**config.mk**
```make
export PLATFORM = ihp-sg13g2
export DESIGN_NAME = zuma_config_loader
export DESIGN_NICKNAME = d
export VERILOG_FILES = /design/src/rtl/zuma_config_loader.sv
export SDC_FILE = /design/constraint.sdc
export NUM_CORES = 1
export LEC_CHECK = 0
export BUFFER_PORTS_ARGS = -buffer_cell sg13g2_buf_2
export CORE_UTILIZATION = 50
export DETAILED_ROUTE_END_ITERATION = 16
export PLACE_DENSITY = 0.86
export SLEW_MARGIN = 20
export SYNTH_ARGS = -nofsm -noshare
export SYNTH_HDL_FRONTEND = slang
export SYNTH_SLANG_ARGS = --single-unit
```
**constraint.sdc**
```tcl
create_clock -name clk -period 1.3 [get_ports clk]
set_input_delay 0.065 -clock clk [delete_from_list [all_inputs] [get_ports clk]]
set_output_delay 0.065 -clock clk [all_outputs]
set_load 0.02 [all_outputs]
```
**src/rtl/zuma_config_loader.sv**
```systemverilog
`default_nettype none
// +--------------------------------------------------------------------------+
// | zuma_config_loader: packs host bytes into 32-bit words for ZUMA config.  |
// | Optional checksum trailer: ZUMA_CFG_CHECKSUM_EN.      Revision: 1.0      |
// +--------------------------------------------------------------------------+
module zuma_config_loader #(
  parameter int NUM_WORDS = 1024,
  parameter int ADDR_W    = 32
) (
  input  logic              clk,
  input  logic              reset,
  input  logic              start,
  input  logic [7:0]        in_data,
  input  logic              in_valid,
  output logic              in_ready,
  output logic [31:0]       config_data,
  output logic              config_en,
  output logic [ADDR_W-1:0] config_addr,
  output logic              busy,
  output logic              done,
  output logic              cfg_error
);

  localparam int IDX_W = (NUM_WORDS > 1) ? $clog2(NUM_WORDS) : 1;
  localparam logic [IDX_W-1:0] LAST_IDX = IDX_W'(NUM_WORDS - 1);

  typedef enum logic [2:0] {
    S_IDLE  = 3'd0,
    S_LOAD  = 3'd1,
    S_WRITE = 3'd2,
    S_CHECK = 3'd3,
    S_DONE  = 3'd4
  } state_t;

  state_t            state_q;
  logic [1:0]        cnt_q;
  logic [31:0]       word_q;
  logic [IDX_W-1:0]  idx_q;
  logic              in_ready_q;
  logic              busy_q;
  logic              done_q;
  logic              config_en_q;
  logic [31:0]       config_data_q;
  logic [ADDR_W-1:0] config_addr_q;

  logic              byte_acc;
  logic [31:0]       word_d;
  logic [31:0]       rev_d;

`ifdef ZUMA_CFG_CHECKSUM_EN
  logic [31:0]       sum_q;
  logic [31:0]       sum_d;
  logic              cfg_error_q;
`endif

  // word_d is the packing register with the current byte already merged in
  always_comb begin
    byte_acc = in_valid & in_ready_q;
    word_d   = word_q;
    word_d[{cnt_q, 3'b000} +: 8] = in_data;
    rev_d    = '0;
    for (int i = 0; i < 32; i++) begin
      rev_d[31-i] = word_d[i];
    end
`ifdef ZUMA_CFG_CHECKSUM_EN
    sum_d = sum_q + word_d;
`endif
  end

  always_ff @(posedge clk or negedge reset) begin
    if (!reset) begin
      state_q       <= S_IDLE;
      cnt_q         <= '0;
      word_q        <= '0;
      idx_q         <= '0;
      in_ready_q    <= 1'b0;
      busy_q        <= 1'b0;
      done_q        <= 1'b0;
      config_en_q   <= 1'b0;
      config_data_q <= '0;
      config_addr_q <= '0;
`ifdef ZUMA_CFG_CHECKSUM_EN
      sum_q         <= '0;
      cfg_error_q   <= 1'b0;
`endif
    end else begin
      case (state_q)
        S_IDLE, S_DONE: begin
          if (start) begin
            state_q    <= S_LOAD;
            cnt_q      <= '0;
            idx_q      <= '0;
            in_ready_q <= 1'b1;
            busy_q     <= 1'b1;
            done_q     <= 1'b0;
`ifdef ZUMA_CFG_CHECKSUM_EN
            sum_q       <= '0;
            cfg_error_q <= 1'b0;
`endif
          end
        end
        S_LOAD: begin
          if (byte_acc) begin
            word_q <= word_d;
            cnt_q  <= cnt_q + 2'd1;
            if (cnt_q == 2'd3) begin
              state_q       <= S_WRITE;
              in_ready_q    <= 1'b0;
              config_en_q   <= 1'b1;
              config_data_q <= rev_d;
              config_addr_q <= ADDR_W'(idx_q);
`ifdef ZUMA_CFG_CHECKSUM_EN
              sum_q         <= sum_d;
`endif
            end
          end
        end
        S_WRITE: begin
          config_en_q <= 1'b0;
          if (idx_q == LAST_IDX) begin
`ifdef ZUMA_CFG_CHECKSUM_EN
            state_q    <= S_CHECK;
            in_ready_q <= 1'b1;
`else
            state_q    <= S_DONE;
            busy_q     <= 1'b0;
            done_q     <= 1'b1;
`endif
          end else begin
            idx_q      <= idx_q + 1'b1;
            state_q    <= S_LOAD;
            in_ready_q <= 1'b1;
          end
        end
`ifdef ZUMA_CFG_CHECKSUM_EN
        // Trailer word is compared against the running sum, never written out
        S_CHECK: begin
          if (byte_acc) begin
            word_q <= word_d;
            cnt_q  <= cnt_q + 2'd1;
            if (cnt_q == 2'd3) begin
              cfg_error_q <= (sum_q != word_d);
              state_q     <= S_DONE;
              in_ready_q  <= 1'b0;
              busy_q      <= 1'b0;
              done_q      <= 1'b1;
            end
          end
        end
`endif
        default: state_q <= S_IDLE;
      endcase
    end
  end

  assign in_ready    = in_ready_q;
  assign busy        = busy_q;
  assign done        = done_q;
  assign config_en   = config_en_q;
  assign config_data = config_data_q;
  assign config_addr = config_addr_q;
`ifdef ZUMA_CFG_CHECKSUM_EN
  assign cfg_error   = cfg_error_q;
`else
  assign cfg_error   = 1'b0;
`endif

endmodule
`default_nettype wire
```
==> impl_metrics.tcl, run 1 <==
set metrics [dict create \
    clkPwrFrac_pct 18.4 \
    dpl.hpwl_mm 8.33 \
    drc 0 \
    wl_metal4_um 372 \
    highest_layer "Metal4" \
    status "finished with violations" \
    fin_area_um2 7760 \
    cts.clk_slew.worst_paths_ps 40 \
    yosys.area_share.simple_pct 8.44 \
    hold_class "input port to flop" \
    drt_iter0_drc 202 \
    clock_latency_ps 340 \
    synth.distinct_cells 28 \
    required_ps 1510 \
    worstPathMaxFanout 8 \
    cp.arrival_ps 1410 \
    num_rows 29 \
    dr.pass1.iters 4 \
    crit_type "flop to flop" \
    final.period_utilization_pct 92.2 \
    grt_pass1_vias 2555 \
    avgViaCountPerCell 6.17 \
    start_util_pct 52.1 \
    intPower_mw 6.85 \
    fp.dieW_um 149 \
    peakVddDrop_mv 8.69 \
    portBuffers 57 \
    htreeDepth 4 \
    gp_congestion 0.508 \
    end_kind "flop" \
    finalCriticalPeriod_ps 1200 \
    worstReg2RegStart "in_ready" \
    synth_top_area_share_pct 64.4 \
    critPathLaunch "in_ready" \
    metal2Wirelength_mm 6.20 \
    yosys-top-cells-area "dfrbpq_1 64%, mux2_1 19%, buf_1 2.9%" \
    grt_overflow 0 \
    failed_checks "fanout limit" \
    grt_pass1_wl_mm 17.6 \
    grt_usage_pct 7.36 \
    placed_cell_area_um2 7140 \
    ys.warnings.count 1 \
    power_frac_comb_pct 21.0 \
    slew_violations 0 \
    maxCapViolCount 0 \
    layout.nets 391 \
    synth-seq-cells 85 \
    numCtsBuffers 17 \
    fmax_mhz 834 \
    worst-slew-pin-transition_ps 278 \
    synth_compound_area_share_pct 3.59 \
    grt_antenna_before_repair 0 \
    drv_fanout 1 \
    switching_share_pct 22.5 \
    hp-start "in_valid" \
    startpoint_type "flop" \
    finalHoldViolations 0 \
    dieArea_um2 22100 \
    num_vias 2393 \
    tap_cells 0 \
    ys_seq_area_share_pct 64.4 \
    fin_tns_setup_ps 0 \
    clkSinkCount 85 \
    num_antenna_cells 0 \
    synth_comb_area_leader "multiplexers" \
    ant_nets 0 \
    ioPinCount 81 \
    power_density_nw_per_um2 1140 \
    synthToLayoutAreaGrowth_pct 19.9 \
    grt_max_degree 17 \
    setup_violations 0 \
    finClkSkew_ps 3.72 \
    die_h_um 149 \
    yosysTopAreaCell "dfrbpq_1" \
    p_switching_mw 1.98 \
    avgSynthCellArea_um2 23.5 \
    synth_area_um2 6470 \
    cts_tree "built" \
    metal3WireLength_mm 5.00 \
    seqPwrFrac_pct 60.5 \
    netlist_instances 275 \
    wirelength_mm 11.6 \
    cts_root_buffer "buf_4" \
    power_leakage_nw 350 \
    num-fill-cells 567 \
    slew_headroom_pct 88.9 \
    fp.coreArea_um2 12400 \
    synthXorXnorAreaFrac_pct 0 \
    wire_per_inst_um 29.8 \
    clockBufferDepth 2 \
    layout-drive-gt1-share_pct 22.9 \
    rsz0062_at_grt "no" \
    synth_mux_area_share_pct 18.5 \
]
[final timing paths]
check                      cells past startpoint              to  slack [ps]
max                                            4      word_q[17]         100
max reg2reg                                    4      word_q[17]         100
min in group asynchronous                      2        idx_q[2]         330
min reg2reg                                    2            busy         290
min                                            4        cnt_q[0]          50
max in group asynchronous                      4  config_data[7]         520
[worst max-delay path, stage by stage, from the launching register on]
cell,delay (ps)
dfrbpq_1,220
nand2_1,100
nor4_1,260
and2_2,260
mux2_1,230
[power groups by stage]
stage	Sequential, mW	Combinational (mW)	Clock, mW
floorplan	5.57	0.860	0
global placement	5.34	1.79	0
detailed placement	5.38	1.83	0
CTS	5.35	1.86	1.65
global route	5.44	2.01	1.76
finish	5.35	1.86	1.63
[stage by stage]
step | power (mW) | hold slack [ps] | instances | worst slack, ps | utilization, %
after floorplan | 6.43 | 162 | 297 | 206 | -
after global placement | 7.13 | 284 | 350 | 195 | 57.5
after detailed placement | 7.21 | 287 | 350 | 107 | 57.5
after CTS | 8.86 | 28.3 | 388 | 93.2 | 62.4
after global routing | 9.21 | 19.3 | 388 | 25.0 | 62.5
final | 8.84 | 49.8 | 388 | 101 | 62.5
[flip-flops by register name, summed over array words and instances, names as in the netlist]
register     count
busy             1
cnt_q            2
config_addr     10
config_data     32
config_en        1
done             1
idx_q           10
in_ready         1
state_q          3
word_q          24
[cell families (layout without fill, tap and decap cells)]
kind of cell,count (synthesis),after routing
multiplexers,66,66
AO/OA/AOI/OAI,23,23
flip-flops,85,85
other,1,23
AND/OR/NAND/NOR,57,57
buffers and inverters,43,134
[synth_stat cells]
master / n
a21o_1: 4
a21oi_1: 9
a221oi_1: 1
a22oi_1: 2
and2_1: 2
and3_1: 1
and4_1: 1
buf_1: 26
buf_2: 6
buf_8: 1
dfrbpq_1: 85
inv_1: 10
mux2_1: 66
nand2_1: 10
nand2b_1: 2
nand3_1: 8
nand3b_1: 3
nand4_1: 8
nor2_1: 5
nor2_2: 2
nor2b_1: 1
nor3_1: 8
nor3_2: 1
nor4_1: 3
o21ai_1: 7
or2_1: 1
or4_1: 1
tielo: 1
[area by class of cell]
type	instances	area (µm²)	share of cell area, %
Sequential cell	85	4160	53.7
Clock inverter	11	59.9	0.772
Multi-Input combinational cell	146	1980	25.5
Clock buffer	17	392	5.05
Inverter	10	54.4	0.702
Tie cell	23	167	2.15
Timing Repair Buffer	96	938	12.1
[layout by cell type (no fill, tap or decap), drive strengths merged, types with 8 or more instances in the layout]
cell type    instances
tielo               23
nor3                 9
mux2                66
a21oi                9
inv                 21
nand4                8
nand3                8
nand2               10
dlygate4sd3         10
dfrbpq              85
buf                103
[what timing repair did]
item | in CTS | in global routing
gates resized for setup | 0 | 2
setup buffers | 0 | 0
hold buffers | 10 | 0
setup endpoints to repair | 0 | 7
endpoints found under the hold margin | 37 | 0
[per-layer routing]
metal,track usage [%],vias to the layer above
Metal1,-,1223
Metal2,18.8,1106
Metal3,11.3,64
Metal4,0.229,0
Metal5,0,-
Power figures use the tool's default switching activity.
==> inputs of run 2 (changes only) <==
- PLACE_DENSITY: 0.86 -> not set
- PLACE_DENSITY_LB_ADDON: not set -> 0.2
==> impl_metrics.tcl, run 2 (synthesis gave the netlist of run 1 again) <==
set metrics [dict create \
    crit_type "flop to flop" \
    drt_iter0_drc 126 \
    synthToLayoutAreaGrowth_pct 19.3 \
    grt_usage_pct 6.97 \
    finalCriticalPeriod_ps 1170 \
    maxCapViolCount 0 \
    rrSetupSlack_ps 130 \
    clock_latency_ps 330 \
    slew_violations 0 \
    num_vias 2280 \
    end_kind "flop" \
    seqPwrFrac_pct 60.8 \
    worst-slew-pin-transition_ps 281 \
    portBuffers 57 \
    largest_reg_flops 32 \
    setup_violations 0 \
    dr.pass1.iters 4 \
    finalHoldViolations 0 \
    pre_cts_ws_ps 140 \
    final_cell_mix "85 x dfrbpq_1, 66 x mux2_1, 64 x buf_2" \
    finish.utilization_pct 62.2 \
    final_common_cell "dfrbpq_1" \
    wirelength_mm 10.6 \
    p_switching_mw 1.90 \
    htreeDepth 4 \
    num_antenna_cells 0 \
    clkSinkCount 85 \
    worstPathMaxFanout 8 \
    drv_fanout 1 \
    hold_ws_ps 47.2 \
    tap_cells 0 \
    cts_resized 0 \
    required_ps 1510 \
    wire_per_inst_um 27.5 \
    peakVddDrop_mv 8.84 \
    slew_headroom_pct 88.8 \
    numCtsBuffers 17 \
    wl_metal4_um 74 \
    placed_cells 348 \
    fin_tns_setup_ps 0 \
    final.period_utilization_pct 89.7 \
    status "finished with violations" \
    hold_class "input port to flop" \
    grt_max_degree 17 \
    die_h_um 149 \
    timing.rr.end "word_q[3]" \
    switching_share_pct 21.8 \
    intPower_mw 6.83 \
    gp_congestion 0.503 \
    dpl.hpwl_mm 8.02 \
    start_util_pct 52.1 \
    hp-start "in_valid" \
    ant_nets 0 \
    rsz0062_at_grt "no" \
    ioPinCount 81 \
    layout-drive-gt1-share_pct 22.0 \
    cp.arrival_ps 1380 \
    fmax_mhz 858 \
    metal2Wirelength_mm 5.54 \
    fin_ws_ps 134 \
    cts_root_buffer "buf_4" \
    grt_overflow 0 \
    power_frac_comb_pct 20.7 \
    cts.clk_slew.worst_paths_ps 40 \
    reg2reg_depth 5 \
    fp.dieW_um 149 \
    clkPwrFrac_pct 18.5 \
    clockBufferDepth 2 \
    grt_pass1_vias 2564 \
    hold_depth 4 \
    drc 0 \
    finClkSkew_ps 2.33 \
    startpoint_type "flop" \
    num_rows 29 \
    dieArea_um2 22100 \
    cts_setup_buffers 0 \
    metal3WireLength_mm 4.99 \
    power_density_nw_per_um2 1130 \
    layout.nets 389 \
    whs_endpoint "cnt_q[0]" \
    fin_cells 386 \
    worstReg2RegStart "state_q[1]" \
    power_leakage_nw 350 \
    cts_tree "built" \
    grt_antenna_before_repair 0 \
    avgViaCountPerCell 5.91 \
    failed_checks "fanout limit" \
    fp.coreArea_um2 12400 \
    grt_pass1_wl_mm 17.1 \
]
## run 2: area by class of cell
cell class              instances  area, µm²
repair buffers                 94        905
multi-input cells             146       1980
clock inverters                11       59.9
inverters                      10       54.4
fillers                       577       4700
tie cells                      23        167
clock buffers                  17        392
flip-flops and latches         85       4160
## run 2: worst max-delay path, cell delays in order, from the launching register on
cell and delay (ps):
dfrbpq_1 240, nor2_2 90, nand4_1 230, nor3_2 110
buf_2 190, mux2_1 200
## run 2: worst max path at each step
stage / startpoint / end / cells past startpoint / slack, ps
detailed placement: in_ready / config_addr[6] / 5 / 140
finish: state_q[1] / word_q[3] / 5 / 130
floorplan: in_ready / config_addr[0] / 5 / 210
global placement: cnt_q[1] / config_addr[5] / 5 / 170
CTS: in_ready / word_q[17] / 4 / 130
global route: in_ready / word_q[17] / 4 / 30
## run 2: what timing repair did
action | 4_1_cts | 5_1_grt
hold buffers | 10 | 0
setup endpoints to repair | 0 | 0
hold endpoints to repair | 35 | 0
## run 2: power by group through the flow
stage,registers (mW),clock network (mW),logic (mW)
after floorplan,5.57,0,0.860
after global placement,5.35,0,1.78
after detailed placement,5.36,0,1.80
after CTS,5.32,1.65,1.83
after global routing,5.40,1.77,1.97
final,5.31,1.62,1.81
## run 2: layer usage
metal	GRT usage, %	share of wire, %
Metal5	0	0
Metal4	0	0.70
Metal3	11.7	47
Metal2	16.7	52
## run 2: through the flow
step / power (mW) / area, µm²
after floorplan: 6.43 / 6630
after global placement: 7.13 / 7100
after detailed placement: 7.16 / 7100
after CTS: 8.81 / 7720
after global routing: 9.15 / 7720
final: 8.73 / 7720
==> inputs of run 3 (changes only) <==
- RECOVER_POWER: not set -> 100
==> impl_metrics.tcl, run 3 (synthesis gave the netlist of run 1 again) <==
set metrics [dict create \
    grt_pass1_wl_mm 17.1 \
    layout.nets 389 \
    fin_ws_ps 89.1 \
    drv_fanout 1 \
    layout-drive-gt1-share_pct 8.81 \
    dpl.hpwl_mm 8.02 \
    final_common_cell "dfrbpq_1" \
    clock_latency_ps 330 \
    synthToLayoutAreaGrowth_pct 17.8 \
    num_rows 29 \
    whs_endpoint "cnt_q[0]" \
    power_leakage_nw 352 \
    cts_tree "built" \
    ioPinCount 81 \
    hold_ws_ps 47.6 \
    final_cell_mix "85 x dfrbpq_1, 68 x buf_1, 66 x mux2_1" \
    wirelength_mm 10.6 \
    portBuffers 57 \
    critPathSlowestCell "nand4_1" \
    path_cells "nor2_1, nand4_1, nor3_2, buf_2, mux2_1" \
    end_kind "flop" \
    grt_pass1_vias 2564 \
    grt_overflow 0 \
    cts_root_buffer "buf_4" \
    finalHoldViolations 0 \
    final.period_utilization_pct 93.1 \
    cp.arrival_ps 1420 \
    finClkSkew_ps 2.34 \
    reg2reg_depth 5 \
    maxCapViolCount 0 \
    hold_class "input port to flop" \
    wire_per_inst_um 27.4 \
    avgViaCountPerCell 5.90 \
    drt_iter0_drc 144 \
    worst-slew-pin-transition_ps 273 \
    hp-start "in_valid" \
    slew_violations 0 \
    largest_reg_flops 32 \
    status "finished with violations" \
    max_stage_delay_ps 250 \
    dr.pass1.iters 4 \
    grt_antenna_before_repair 0 \
    timing.rr.end "word_q[3]" \
    failed_checks "fanout limit" \
    gp_congestion 0.503 \
    drc 0 \
    ant_nets 0 \
    ctsHoldBuffers 10 \
    pre_cts_ws_ps 140 \
    num_antenna_cells 0 \
    crit_type "flop to flop" \
    cts_resized 0 \
    hold_depth 4 \
    worstPathMaxFanout 8 \
    startpoint_type "flop" \
    die_h_um 149 \
    clockBufferDepth 2 \
    finalCriticalPeriod_ps 1210 \
    start_util_pct 52.1 \
    fp.coreArea_um2 12400 \
    htreeDepth 4 \
    finish.utilization_pct 61.4 \
    num_vias 2278 \
    cts.clk_slew.worst_paths_ps 40 \
    power_density_nw_per_um2 1130 \
    cts_setup_buffers 0 \
    worstReg2RegStart "state_q[1]" \
    slew_headroom_pct 89.1 \
    peakVddDrop_mv 7.90 \
    clkSinkCount 85 \
    grt_max_degree 17 \
    numCtsBuffers 17 \
    dieArea_um2 22100 \
    tap_cells 0 \
    setup_violations 0 \
    fin_tns_setup_ps 0 \
    rsz0062_at_grt "no" \
    grt_usage_pct 6.97 \
    fp.dieW_um 149 \
    rrSetupSlack_ps 90 \
    required_ps 1510 \
    fmax_mhz 826 \
]
run 3: changes by cell type in the layout (fill, tap and decap cells not counted):
cell    delta
nor2_2     -2
nor2_1     +2
buf_2     -49
buf_1     +49
run 3: layout make-up:
| cell class | count | area [µm²] |
|---|---|---|
| clock buffer | 17 | 392 |
| clock inverter | 11 | 59.9 |
| fill | 590 | 4800 |
| inverter | 10 | 54.4 |
| multi-input combinational | 146 | 1970 |
| sequential | 85 | 4160 |
| tie | 23 | 167 |
| timing repair buffer | 94 | 816 |
run 3: how the worst max path moves through the flow:
stage                    start             end  slack (ps)  cells past startpoint
floorplan             in_ready  config_addr[0]         210                      5
global placement      cnt_q[1]  config_addr[5]         170                      5
finish              state_q[1]       word_q[3]          90                      5
detailed placement    in_ready  config_addr[6]         140                      5
global route        state_q[1]       word_q[3]          20                      5
CTS                   in_ready      word_q[17]         130                      4
run 3: where the power goes:
group / switching (mW) / internal (mW) / total [mW]
sequential: 0.365 / 4.93 / 5.30
clock: 0.666 / 0.952 / 1.62
combinational: 0.855 / 0.832 / 1.69
total: 1.89 / 6.72 / 8.60
run 3: critical path: cells and delay by family, from the launching register on:
family / cells / cell delay [ps]
buffers and inverters: 1 / 190
AND/OR/NAND/NOR: 3 / 480
flip-flops: 1 / 230
multiplexers: 1 / 200
run 3: stage by stage:
step                power, mW  cells  instance area, µm²
floorplan                6.43    297                6630
global placement         7.13    348                7100
detailed placement       7.16    348                7100
CTS                      8.81    386                7720
global route             9.02    386                7620
finish                   8.60    386                7620
run 3: routing by layer:
| metal | up-vias | routed length, µm | global-route usage, % |
|---|---|---|---|
| Metal1 | 1209 | - | - |
| Metal2 | 1049 | 5530 | 16.7 |
| Metal3 | 20 | 4980 | 11.7 |
| Metal4 | 0 | 62 | 0 |
| Metal5 | - | 0 | 0 |
